==> config.mk <==
export PLATFORM = asap7
export DESIGN_NAME = pll_sequencer
export DESIGN_NICKNAME = d
export VERILOG_FILES = /design/src/rtl/pll_sequencer.sv
export SDC_FILE = /design/constraint.sdc
export NUM_CORES = 1
export LEC_CHECK = 0
export BUFFER_PORTS_ARGS = -buffer_cell BUFx4_ASAP7_75t_R
export CORE_MARGIN = 2.5
export CORE_UTILIZATION = 40
export CORNER = WC
export DETAILED_ROUTE_END_ITERATION = 6
export GPL_TIMING_DRIVEN = 0
export SETUP_SLACK_MARGIN = 50.0
export SLEW_MARGIN = 5
export SYNTH_ARGS = -nofsm -noshare
export SYNTH_HDL_FRONTEND = slang
export SYNTH_SLANG_ARGS = --single-unit
==> constraint.sdc <==
# times in ps, capacitances in fF
create_clock -name clk -period 592 [get_ports clk]
set_input_delay 88.8 -clock clk [delete_from_list [all_inputs] [get_ports clk]]
set_output_delay 88.8 -clock clk [all_outputs]
set_load 1 [all_outputs]
==> src/rtl/pll_sequencer.sv <==
// PLL power-up sequencer: reset hold, lock wait with retries, stability
// qualification, run monitoring and a terminal bypass fallback.
module pll_sequencer #(
    parameter int RESET_CYCLES = 16,
    parameter int LOCK_TIMEOUT = 4800,
    parameter int LOCK_STABLE  = 64,
    parameter int MAX_RETRIES  = 3
) (
    input  logic       clk,
    input  logic       rst,
    input  logic       lock_in,
    input  logic       restart,
    output logic       pll_resetb,
    output logic       pll_bypass,
    output logic       sys_rst,
    output logic       ready,
    output logic       fault,
    output logic [1:0] retry_count,
    output logic [2:0] state
);

    typedef enum logic [2:0] {
        RESET_HOLD = 3'd0,
        WAIT_LOCK  = 3'd1,
        STABLE     = 3'd2,
        RUN        = 3'd3,
        BYPASS     = 3'd4
    } state_t;

    localparam logic [15:0] RC_LAST = 16'(RESET_CYCLES - 1);
    localparam logic [15:0] LT_LAST = 16'(LOCK_TIMEOUT - 1);
    localparam logic [15:0] LS_LAST = 16'(LOCK_STABLE - 1);
    localparam logic [1:0]  MR      = 2'(MAX_RETRIES);

    state_t      state_q, state_d;
    logic [15:0] cnt_q, cnt_d;
    logic [1:0]  retry_d;
    logic        fault_d;
    logic        resetb_d, bypass_d, sys_rst_d, ready_d;
    logic        lock_q1, lock_s;

    assign state = state_q;

    always_comb begin
        state_d = state_q;
        cnt_d   = cnt_q + 16'd1;
        retry_d = retry_count;
        fault_d = fault;
        if (restart) begin
            state_d = RESET_HOLD;
            retry_d = 2'd0;
            fault_d = 1'b0;
        end else begin
            unique case (state_q)
                RESET_HOLD: begin
                    if (cnt_q == RC_LAST)
                        state_d = WAIT_LOCK;
                end
                WAIT_LOCK: begin
                    if (lock_s) begin
                        state_d = STABLE;
                    end else if (cnt_q == LT_LAST) begin
                        if (retry_count == MR) begin
                            state_d = BYPASS;
                            fault_d = 1'b1;
                        end else begin
                            state_d = RESET_HOLD;
                            retry_d = retry_count + 2'd1;
                        end
                    end
                end
                STABLE: begin
                    if (!lock_s) begin
                        state_d = WAIT_LOCK;
                    end else if (cnt_q == LS_LAST) begin
                        state_d = RUN;
                        retry_d = 2'd0;
                    end
                end
                RUN: begin
                    if (!lock_s) begin
                        state_d = RESET_HOLD;
                        fault_d = 1'b1;
                    end
                end
                BYPASS: begin
                    state_d = BYPASS;
                end
                default: state_d = RESET_HOLD;
            endcase
        end
        if (restart || state_d != state_q)
            cnt_d = 16'd0;
    end

    // Outputs decode the next state so they change on the transition edge
    always_comb begin
        resetb_d  = 1'b0;
        bypass_d  = 1'b0;
        sys_rst_d = 1'b1;
        ready_d   = 1'b0;
        unique case (state_d)
            WAIT_LOCK, STABLE: begin
                resetb_d = 1'b1;
            end
            RUN: begin
                resetb_d  = 1'b1;
                sys_rst_d = 1'b0;
                ready_d   = 1'b1;
            end
            BYPASS: begin
                bypass_d  = 1'b1;
                sys_rst_d = 1'b0;
                ready_d   = 1'b1;
            end
            default: begin
                resetb_d = 1'b0;
            end
        endcase
    end

    always_ff @(posedge clk or posedge rst) begin
        if (rst) begin
            lock_q1     <= 1'b0;
            lock_s      <= 1'b0;
            state_q     <= RESET_HOLD;
            cnt_q       <= 16'd0;
            retry_count <= 2'd0;
            fault       <= 1'b0;
            pll_resetb  <= 1'b0;
            pll_bypass  <= 1'b0;
            sys_rst     <= 1'b1;
            ready       <= 1'b0;
        end else begin
            lock_q1     <= lock_in;
            lock_s      <= lock_q1;
            state_q     <= state_d;
            cnt_q       <= cnt_d;
            retry_count <= retry_d;
            fault       <= fault_d;
            pll_resetb  <= resetb_d;
            pll_bypass  <= bypass_d;
            sys_rst     <= sys_rst_d;
            ready       <= ready_d;
        end
    end

endmodule
==> asap7_excerpts/config.mk <==
# From asap7/config.mk (excerpt)
# A value set with ?= is a default, which the design's own settings replace.
export DONT_USE_CELLS          = *x1p*_ASAP7* *xp*_ASAP7*
export DONT_USE_CELLS          += SDF* ICG*
export IO_PLACER_H             ?= M4
export IO_PLACER_V             ?= M5
export PLACE_DENSITY ?= 0.60
export MIN_ROUTING_LAYER       ?= M2
export MIN_CLK_ROUTING_LAYER   ?= M4
export MAX_ROUTING_LAYER       ?= M7
==> asap7_excerpts/tech.lef <==
# From asap7/lef/asap7_tech_1x_201209.lef (excerpt)
LAYER M1
  TYPE ROUTING ;
  DIRECTION VERTICAL ;
  PITCH 0.036 ;
  WIDTH 0.018 ;
END M1
LAYER M2
  TYPE ROUTING ;
  DIRECTION HORIZONTAL ;
  WIDTH 0.018 ;
  PITCH 0.045 0.036 ;
END M2
LAYER M3
  TYPE ROUTING ;
  DIRECTION VERTICAL ;
  PITCH 0.036 ;
  WIDTH 0.018 ;
END M3
LAYER M4
  TYPE ROUTING ;
  DIRECTION HORIZONTAL ;
  PITCH 0.048 ;
  WIDTH 0.024 ;
END M4
LAYER M5
  TYPE ROUTING ;
  DIRECTION VERTICAL ;
  PITCH 0.048 ;
  WIDTH 0.024 ;
END M5
LAYER M6
  TYPE ROUTING ;
  DIRECTION HORIZONTAL ;
  PITCH 0.064 ;
  WIDTH 0.032 ;
END M6
LAYER M7
  TYPE ROUTING ;
  DIRECTION VERTICAL ;
  PITCH 0.064 ;
  WIDTH 0.032 ;
  TYPE ROUTING ;
  DIRECTION VERTICAL ;
END M7
# From asap7/lef/asap7sc7p5t_28_R_1x_220121a.lef (excerpt)
SITE asap7sc7p5t
  CLASS CORE ;
  SIZE 0.054 BY 0.270 ;
END asap7sc7p5t
==> asap7_excerpts/setRC.tcl <==
# From asap7/setRC.tcl (excerpt)
# Resistance in kohm and capacitance in fF, per um of wire. Final timing uses extracted values instead.
set_layer_rc -layer M2 -resistance 4.62311E-02 -capacitance 1.84542E-01
set_layer_rc -layer M3 -resistance 3.63251E-02 -capacitance 1.53955E-01
set_layer_rc -layer M4 -resistance 2.03083E-02 -capacitance 1.89434E-01
set_layer_rc -layer M5 -resistance 1.93005E-02 -capacitance 1.71593E-01
set_layer_rc -layer M6 -resistance 1.18619E-02 -capacitance 1.76146E-01
set_layer_rc -layer M7 -resistance 1.25311E-02 -capacitance 1.47030E-01
set_wire_rc -signal -resistance 3.23151E-02 -capacitance 1.73323E-01
set_wire_rc -clock -resistance 5.13971E-02 -capacitance 1.44549E-01
==> asap7_excerpts/cells.lib <==
/* An excerpt, not the whole library; the values are those that the flow read. Cells: for some kinds
   of gate, the type with the most total area after synthesis. It also covers part of the worst
   setup path after layout. Delay tables are given for some arcs of that path, cut to the rows and
   columns near its slews and loads. Of an arc's conditions, only those that set its delay on the
   path are kept. Further tables are examples, with their first few index points only. All files
   have the units and conditions of the first. Other cells, attributes and tables are omitted. */
/* asap7/lib/NLDM/asap7sc7p5t_INVBUF_RVT_SS_nldm_220122.lib.gz */
library (asap7sc7p5t_INVBUF_RVT_SS_nldm_211120) {
  delay_model : table_lookup;
  capacitive_load_unit (1,ff);
  leakage_power_unit : "1pW";
  time_unit : "1ps";
  voltage_unit : "1V";
  nom_temperature : 100;
  nom_voltage : 0.63;
  operating_conditions (PVT_0P63V_100C) {
    process : 1;
    temperature : 100;
    voltage : 0.63;
  }
  lu_table_template (delay_template_7x7_x1) {
    variable_1 : input_net_transition;
    variable_2 : total_output_net_capacitance;
  }
  cell (BUFx3_ASAP7_75t_R) {
    area : 0.08748;
    pin (Y) {
      direction : output;
      function : "A";
      timing () {
        related_pin : "A";
        timing_sense : positive_unate;
        timing_type : combinational;
        cell_rise (delay_template_7x7_x1) {
          index_1 ("20, 40");
          index_2 ("1.44, 2.88, 5.76");
          values ( \
            "27.1431, 30.8771, 37.5719", \
            "33.8486, 37.6256, 44.2903" \
          );
        }
      }
    }
    pin (A) {
      direction : input;
      capacitance : 0.587707;
    }
  }
  cell (BUFx6f_ASAP7_75t_R) {
    area : 0.1458;
    leakage_power () {
      value : 5657.71;
    }
    pin (Y) {
      direction : output;
      function : "A";
      timing () {
        related_pin : "A";
        timing_sense : positive_unate;
        timing_type : combinational;
        cell_fall (delay_template_7x7_x1) {
          index_1 ("20, 40");
          index_2 ("5.76, 11.52");
          values ( \
            "32.1925, 37.8381", \
            "39.0962, 44.7122" \
          );
        }
      }
    }
    pin (A) {
      direction : input;
      capacitance : 1.11924;
    }
  }
}
/* asap7/lib/NLDM/asap7sc7p5t_OA_RVT_SS_nldm_211120.lib.gz */
library (asap7sc7p5t_OA_RVT_SS_nldm_211120) {
  lu_table_template (delay_template_7x7_x1) {
    variable_1 : input_net_transition;
    variable_2 : total_output_net_capacitance;
  }
  cell (OA211x2_ASAP7_75t_R) {
    area : 0.11664;
    leakage_power () {
      value : 2244.72;
    }
    pin (Y) {
      direction : output;
      function : "(A1 * B * C) + (A2 * B * C)";
      timing () {
        related_pin : "C";
        timing_sense : positive_unate;
        timing_type : combinational;
        when : "(A1 * !A2 * B)";
        cell_rise (delay_template_7x7_x1) {
          index_1 ("5, 10, 20");
          index_2 ("1.44, 2.88");
          values ( \
            "39.4241, 45.93", \
            "40.7108, 47.2193", \
            "42.9382, 49.4566" \
          );
        }
      }
    }
    pin (A1) {
      direction : input;
      capacitance : 0.452518;
    }
    pin (A2) {
      direction : input;
      capacitance : 0.481403;
    }
    pin (B) {
      direction : input;
      capacitance : 0.364942;
    }
    pin (C) {
      direction : input;
      capacitance : 0.375156;
    }
  }
}
/* asap7/lib/NLDM/asap7sc7p5t_SEQ_RVT_SS_nldm_220123.lib */
library (asap7sc7p5t_SEQ_RVT_SS_nldm_220123) {
  lu_table_template (delay_template_7x7) {
    variable_1 : input_net_transition;
    variable_2 : total_output_net_capacitance;
  }
  power_lut_template (passive_power_template_7x1) {
    variable_1 : input_transition_time;
  }
  cell (DFFASRHQNx1_ASAP7_75t_R) {
    area : 0.37908;
    leakage_power () {
      value : 4004.39;
    }
    pin (QN) {
      direction : output;
      function : "IQN";
      timing () {
        related_pin : "CLK";
        timing_sense : non_unate;
        timing_type : rising_edge;
        cell_fall (delay_template_7x7) {
          index_1 ("40, 80");
          index_2 ("2.88, 5.76");
          values ( \
            "116.347, 136.878", \
            "127.4, 147.952" \
          );
        }
      }
    }
    pin (CLK) {
      direction : input;
      capacitance : 0.433982;
      internal_power () {
        when : "(!D * !RESETN * !SETN * !QN)";
        rise_power (passive_power_template_7x1) {
          index_1 ("5, 10, 20");
          values ( \
            "0.212268, 0.210696, 0.208206" \
          );
        }
      }
    }
    pin (D) {
      direction : input;
      capacitance : 0.527811;
    }
    pin (RESETN) {
      direction : input;
      capacitance : 0.704025;
    }
    pin (SETN) {
      direction : input;
      capacitance : 1.02641;
    }
    ff (IQN,IQNN) {
      clear : "!SETN";
      clocked_on : "CLK";
      next_state : "!D";
      preset : "!RESETN";
    }
  }
}
/* asap7/lib/NLDM/asap7sc7p5t_SIMPLE_RVT_SS_nldm_211120.lib.gz */
library (asap7sc7p5t_SIMPLE_RVT_SS_nldm_211120) {
  lu_table_template (delay_template_7x7_x1) {
    variable_1 : input_net_transition;
    variable_2 : total_output_net_capacitance;
  }
  cell (AND2x2_ASAP7_75t_R) {
    area : 0.08748;
    leakage_power () {
      value : 2258.46;
    }
    pin (Y) {
      direction : output;
      function : "(A * B)";
    }
    pin (A) {
      direction : input;
      capacitance : 0.447496;
    }
    pin (B) {
      direction : input;
      capacitance : 0.490388;
    }
  }
  cell (OR3x1_ASAP7_75t_R) {
    area : 0.08748;
    pin (Y) {
      direction : output;
      function : "(A) + (B) + (C)";
      timing () {
        related_pin : "A";
        timing_sense : positive_unate;
        timing_type : combinational;
        cell_fall (delay_template_7x7_x1) {
          index_1 ("10, 20");
          index_2 ("2.88, 5.76");
          values ( \
            "55.5728, 71.062", \
            "57.772, 73.2835" \
          );
        }
      }
    }
    pin (A) {
      direction : input;
      capacitance : 0.549179;
    }
    pin (B) {
      direction : input;
      capacitance : 0.510903;
    }
    pin (C) {
      direction : input;
      capacitance : 0.511424;
    }
  }
  cell (OR5x1_ASAP7_75t_R) {
    area : 0.11664;
    pin (Y) {
      direction : output;
      function : "(A) + (B) + (C) + (D) + (E)";
      timing () {
        related_pin : "E";
        timing_sense : positive_unate;
        timing_type : combinational;
        cell_fall (delay_template_7x7_x1) {
          index_1 ("40, 80, 160");
          index_2 ("0.72, 1.44, 2.88");
          values ( \
            "76.7967, 83.8743, 95.0801", \
            "81.9727, 89.0235, 100.183", \
            "88.1221, 95.5176, 107.078" \
          );
        }
      }
    }
    pin (A) {
      direction : input;
      capacitance : 0.483058;
    }
    pin (B) {
      direction : input;
      capacitance : 0.434739;
    }
    pin (C) {
      direction : input;
      capacitance : 0.433194;
    }
    pin (D) {
      direction : input;
      capacitance : 0.434474;
    }
    pin (E) {
      direction : input;
      capacitance : 0.47167;
    }
  }
  cell (XOR2x2_ASAP7_75t_R) {
    area : 0.16038;
    leakage_power () {
      value : 3291.53;
    }
    pin (Y) {
      direction : output;
      function : "(A * !B) + (!A * B)";
      timing () {
        related_pin : "B";
        timing_sense : negative_unate;
        timing_type : combinational;
        when : "A";
        cell_rise (delay_template_7x7_x1) {
          index_1 ("10, 20, 40");
          index_2 ("1.44, 2.88, 5.76");
          values ( \
            "49.7618, 55.7399, 66.0487", \
            "53.2917, 59.2748, 69.5745", \
            "59.9333, 65.8999, 76.2168" \
          );
        }
      }
    }
    pin (A) {
      direction : input;
      capacitance : 0.847255;
    }
    pin (B) {
      direction : input;
      capacitance : 0.901156;
    }
  }
}
Use of the excerpt's cells after synthesis.
Cells by type: DFFASRHQNx1 (number 27, area 10.235 µm²); OA211x2 (number 17, area 1.983 µm²); BUFx6f (number 11, area 1.604 µm²); XOR2x2 (number 8, area 1.283 µm²); AND2x2 (number 10, area 0.875 µm²); OR3x1 (number 6, area 0.525 µm²); BUFx3 (number 2, area 0.175 µm²); OR5x1 (number 1, area 0.117 µm²); types not in the excerpt (27) (number 79, area 7.888 µm²); all cells (number 161, area 24.684 µm²).

Worst setup path after layout, arc by arc. Extracted parasitics: loads include the wires, and delays are computed at the effective capacitance, not at the whole load.

Kind: reg-to-reg. Launch clock arrival: 79.7 ps.

Arc by arc: DFFASRHQNx1 (timing arc CLK to QN, edges rise to fall, input wire delay 0.0 ps, input transition 79.1 ps, load capacitance 3.94 fF, arc delay 134.6 ps); OR4x1 (timing arc A to Y, edges fall to fall, input wire delay 0.2 ps, input transition 72.1 ps, load capacitance 1.36 fF, arc delay 70.9 ps); BUFx6f (timing arc A to Y, edges fall to fall, input wire delay 0.1 ps, input transition 30.1 ps, load capacitance 6.53 fF, arc delay 36.2 ps); OR3x1 (timing arc A to Y, edges fall to fall, input wire delay 0.6 ps, input transition 18.9 ps, load capacitance 3.94 fF, arc delay 63.0 ps); OR5x1 (timing arc E to Y, edges fall to fall, input wire delay 0.3 ps, input transition 52.3 ps, load capacitance 0.97 fF, arc delay 80.8 ps); XOR2x2 (timing arc B to Y, edges fall to rise, input wire delay 0.1 ps, input transition 29.2 ps, load capacitance 0.42 fF, arc delay 52.1 ps); OA211x2 (timing arc C to Y, edges rise to rise, input wire delay 0.0 ps, input transition 13.0 ps, load capacitance 0.75 fF, arc delay 38.3 ps); BUFx3 (timing arc A to Y, edges rise to rise, input wire delay 0.1 ps, input transition 20.2 ps, load capacitance 0.64 fF, arc delay 25.1 ps).

Data arrival time: 582.2 ps. Data required time: 647.7 ps. Setup slack: 65.5 ps.

==> results.py <==
metrics = {
    "outcome": {
        "run_status": "finished clean",
    },
    "global_route": {
        "grtUsagem2_pct": 7.62,
        "m4_track_demand_over_resource_pct": 0.939,
        "grt.busiest_layer": "M2",
        "grt_first_pass_wirelength_um": 719,
        "grt_use_total_pct": 3.27,
        "grt_start_max_net_pins": 17,
        "first_global_vias": 1509,
        "grt_remaining_overflow": 0,
        "grt.m3_usage_pct": 6.46,
    },
    "cells_and_area": {
        "sequential_cell_area_um2": 10.2,
        "num-nets-final": 211,
        "antenna_cells": 0,
        "area_growth_syn_to_layout_pct": 19.0,
        "layout.cells.most_common_list": "DFFASRHQNx1_ASAP7_75t_R, TIEHIx1_ASAP7_75t_R, OA211x2_ASAP7_75t_R",
        "final_util_pct": 50.0,
        "layout_cell_share_with_drive_strength_beyond_1_pct": 46.6,
        "fillCellCount": 317,
        "multiInputGateArea_um2": 11.2,
    },
    "logic_synthesis": {
        "synth.area.top_cells": "DFFASRHQNx1_ASAP7_75t_R, OA211x2_ASAP7_75t_R, BUFx6f_ASAP7_75t_R",
        "synth_cell_type_count": 35,
        "synth.ff_latch_count": 27,
        "yosysWarningCount": 1,
        "yosysSeqAreaShare_pct": 41.5,
        "synth.top_cell.area_share_pct": 41.5,
        "post-synth-top-area-cell": "DFFASRHQNx1_ASAP7_75t_R",
        "async_reset_ff_share_pct": 100,
        "gate_count_after_technology_mapping": 161,
        "postSynthAreaPerCell_um2": 0.153,
        "syn-cell-area_um2": 24.7,
        "synth_ff_type": "DFFASRHQNx1_ASAP7_75t_R",
    },
    "timing": {
        "final-setup-viol-count": 0,
        "rsz_0062_raised_after_global_routing": "false",
        "timing.fmax_mhz": 1900,
        "final.setup_skew_ps": 9.66,
        "worst_slack_ps": 65.5,
        "worst_slack_on_hold_paths_ps": 8.95,
        "period_needed_ps": 526,
        "hold_violations": 0,
        "slew_viol_final": 0,
        "final_min_period_over_clock_period_pct": 88.9,
        "timing.setup.tns_ps": 0,
        "max_slew.worst_pin.slew_ps": 107,
        "relSlewSlack_pct": 66.5,
    },
    "floorplanning": {
        "ios": 14,
        "fp.dieArea_um2": 165,
        "initial_core_util_pct": 42.0,
        "core_area_um2": 58.8,
        "fp-row-count": 28,
        "dieWidth_um": 12.9,
        "die_ht_um": 12.9,
    },
    "clocking": {
        "cts.sinks": 27,
        "cts.htree.levels": 1,
        "cts_setup_buffers": 0,
        "tritoncts.num_buffers": 3,
        "path_clk_slew_ps": 79,
        "clock_latency_ps": 80,
        "cts.path.max_buffers": 2,
        "tritoncts_clock_tree": "built",
        "cts-root-buf": "BUFx2_ASAP7_75t_R",
    },
    "worst_hold_path": {
        "min-delay-path-class": "in -> reg",
    },
    "setup_path": {
        "crit_path_start_kind": "flop",
        "cp_max_fo": 7,
        "critPathCaptureType": "flop",
        "cp_slowest_cell": "DFFASRHQNx1_ASAP7_75t_R",
        "cp_cell_sequence": "OR4x1 -> BUFx6f -> OR3x1 -> OR5x1 -> XOR2x2 -> OA211x2 -> BUFx3",
        "critical_path_arrival_ps": 582,
        "cp_data_required_time_ps": 648,
        "worst-setup-path-type": "reg -> reg",
        "cpPeakStageDelay_ps": 135,
        "worst_path_buf_inv": 2,
        "crit_family": "simple AND/OR/NAND/NOR gates",
    },
    "flow_run": {
        "maxCapViolCount": 0,
    },
    "place": {
        "globalplace.congestion": 0.521,
        "pre_cts_ws_ps": 81.3,
        "dp_hpwl_um": 332,
        "numPortBuffers": 13,
    },
    "pwr": {
        "total_power_w": 0.0000501,
        "irDropWorstVdd_v": 0.000626,
        "p_leak_nw": 406,
        "power_density_mw_per_mm2": 1710,
    },
    "routing": {
        "drtPass1Iterations": 4,
        "drtIter0Drc": 50,
        "remaining_drc_errors": 0,
        "ant_nets": 0,
        "route.detailed.vias_per_inst": 6.23,
        "wl_um": 438,
        "routedWlPerCell_um": 1.67,
        "via_count": 1632,
    },
}
## logic make-up (layout without fill, tap and decap cells)
logic type	count (synthesis)	after routing	share of synthesized area (%)
flops	27	27	41.5
simple gates	45	45	18.2
compound gates	39	39	19.8
other cells	1	27	0.177
buf+inv	38	57	13.2
xor+xnor	11	11	7.15
## Yosys cell counts (3+ instances only)
master                   count
DFFASRHQNx1_ASAP7_75t_R     27
OA211x2_ASAP7_75t_R         17
INVx1_ASAP7_75t_R           14
BUFx6f_ASAP7_75t_R          11
AND2x2_ASAP7_75t_R          10
BUFx2_ASAP7_75t_R            8
XOR2x2_ASAP7_75t_R           8
AND4x1_ASAP7_75t_R           7
OR3x1_ASAP7_75t_R            6
OR4x1_ASAP7_75t_R            6
OA21x2_ASAP7_75t_R           5
AO21x1_ASAP7_75t_R           3
AOI211x1_ASAP7_75t_R         3
AOI21x1_ASAP7_75t_R          3
NOR3x1_ASAP7_75t_R           3
OAI21x1_ASAP7_75t_R          3
XNOR2x2_ASAP7_75t_R          3
## where the power goes
group          internal (W)  switching (W)
registers         0.0000251    0.000000645
logic            0.00000219     0.00000296
clock network    0.00000492      0.0000139
## metrics by stage
stage / std cells / cell area (um2)
2_1_floorplan: 187 / 25.8
3_3_place_gp: 256 / 28.8
3_5_place_dp: 257 / 29.0
4_1_cts: 261 / 29.3
5_1_grt: 262 / 29.4
6_report: 262 / 29.4
## area by class of cell
class / instances / area share (%)
buffer: 23 / 8.78
clock buffer: 3 / 0.744
clock inverter: 1 / 0.298
inverter: 15 / 2.33
multi-input combinational: 95 / 38.0
sequential: 27 / 34.8
tap: 56 / 5.56
tie: 27 / 4.02
timing repair buffer: 15 / 5.46
## sequential cells by signal (all words and copies together), names as in the netlist
| signal | count |
|---|---|
| fault | 1 |
| ready | 1 |
| cnt_q | 16 |
| state | 2 |
| lock_s | 1 |
| pll_resetb | 1 |
| pll_bypass | 1 |
| retry_count | 2 |
| lock_q1 | 1 |
| sys_rst | 1 |
## worst paths after layout
path / start / end / slack, ps / cells past startpoint
setup reg to reg: cnt_q[0] / cnt_q[15] / 66 / 7
setup / recovery: cnt_q[0] / cnt_q[15] / 66 / 7
min in group asynchronous: rst / lock_s / 23 / 2
hold / removal: restart / fault / 9 / 2
hold reg to reg: lock_q1 / lock_s / 66 / 1
max in group asynchronous: rst / cnt_q[10] / 466 / 3
## per-layer routing
metal  routed length, um  vias up
M6                     0        0
M5                     9        0
M4                    26       12
M1                     -      622
M7                     0        -
M2                   189      923
M3                   213       75
## timing repair
action / in CTS / in global routing
hold buffers: 0 / 1
gates resized for setup: 0 / 0
endpoints found under the hold margin: 0 / 1
Power figures use the tool's default switching activity.
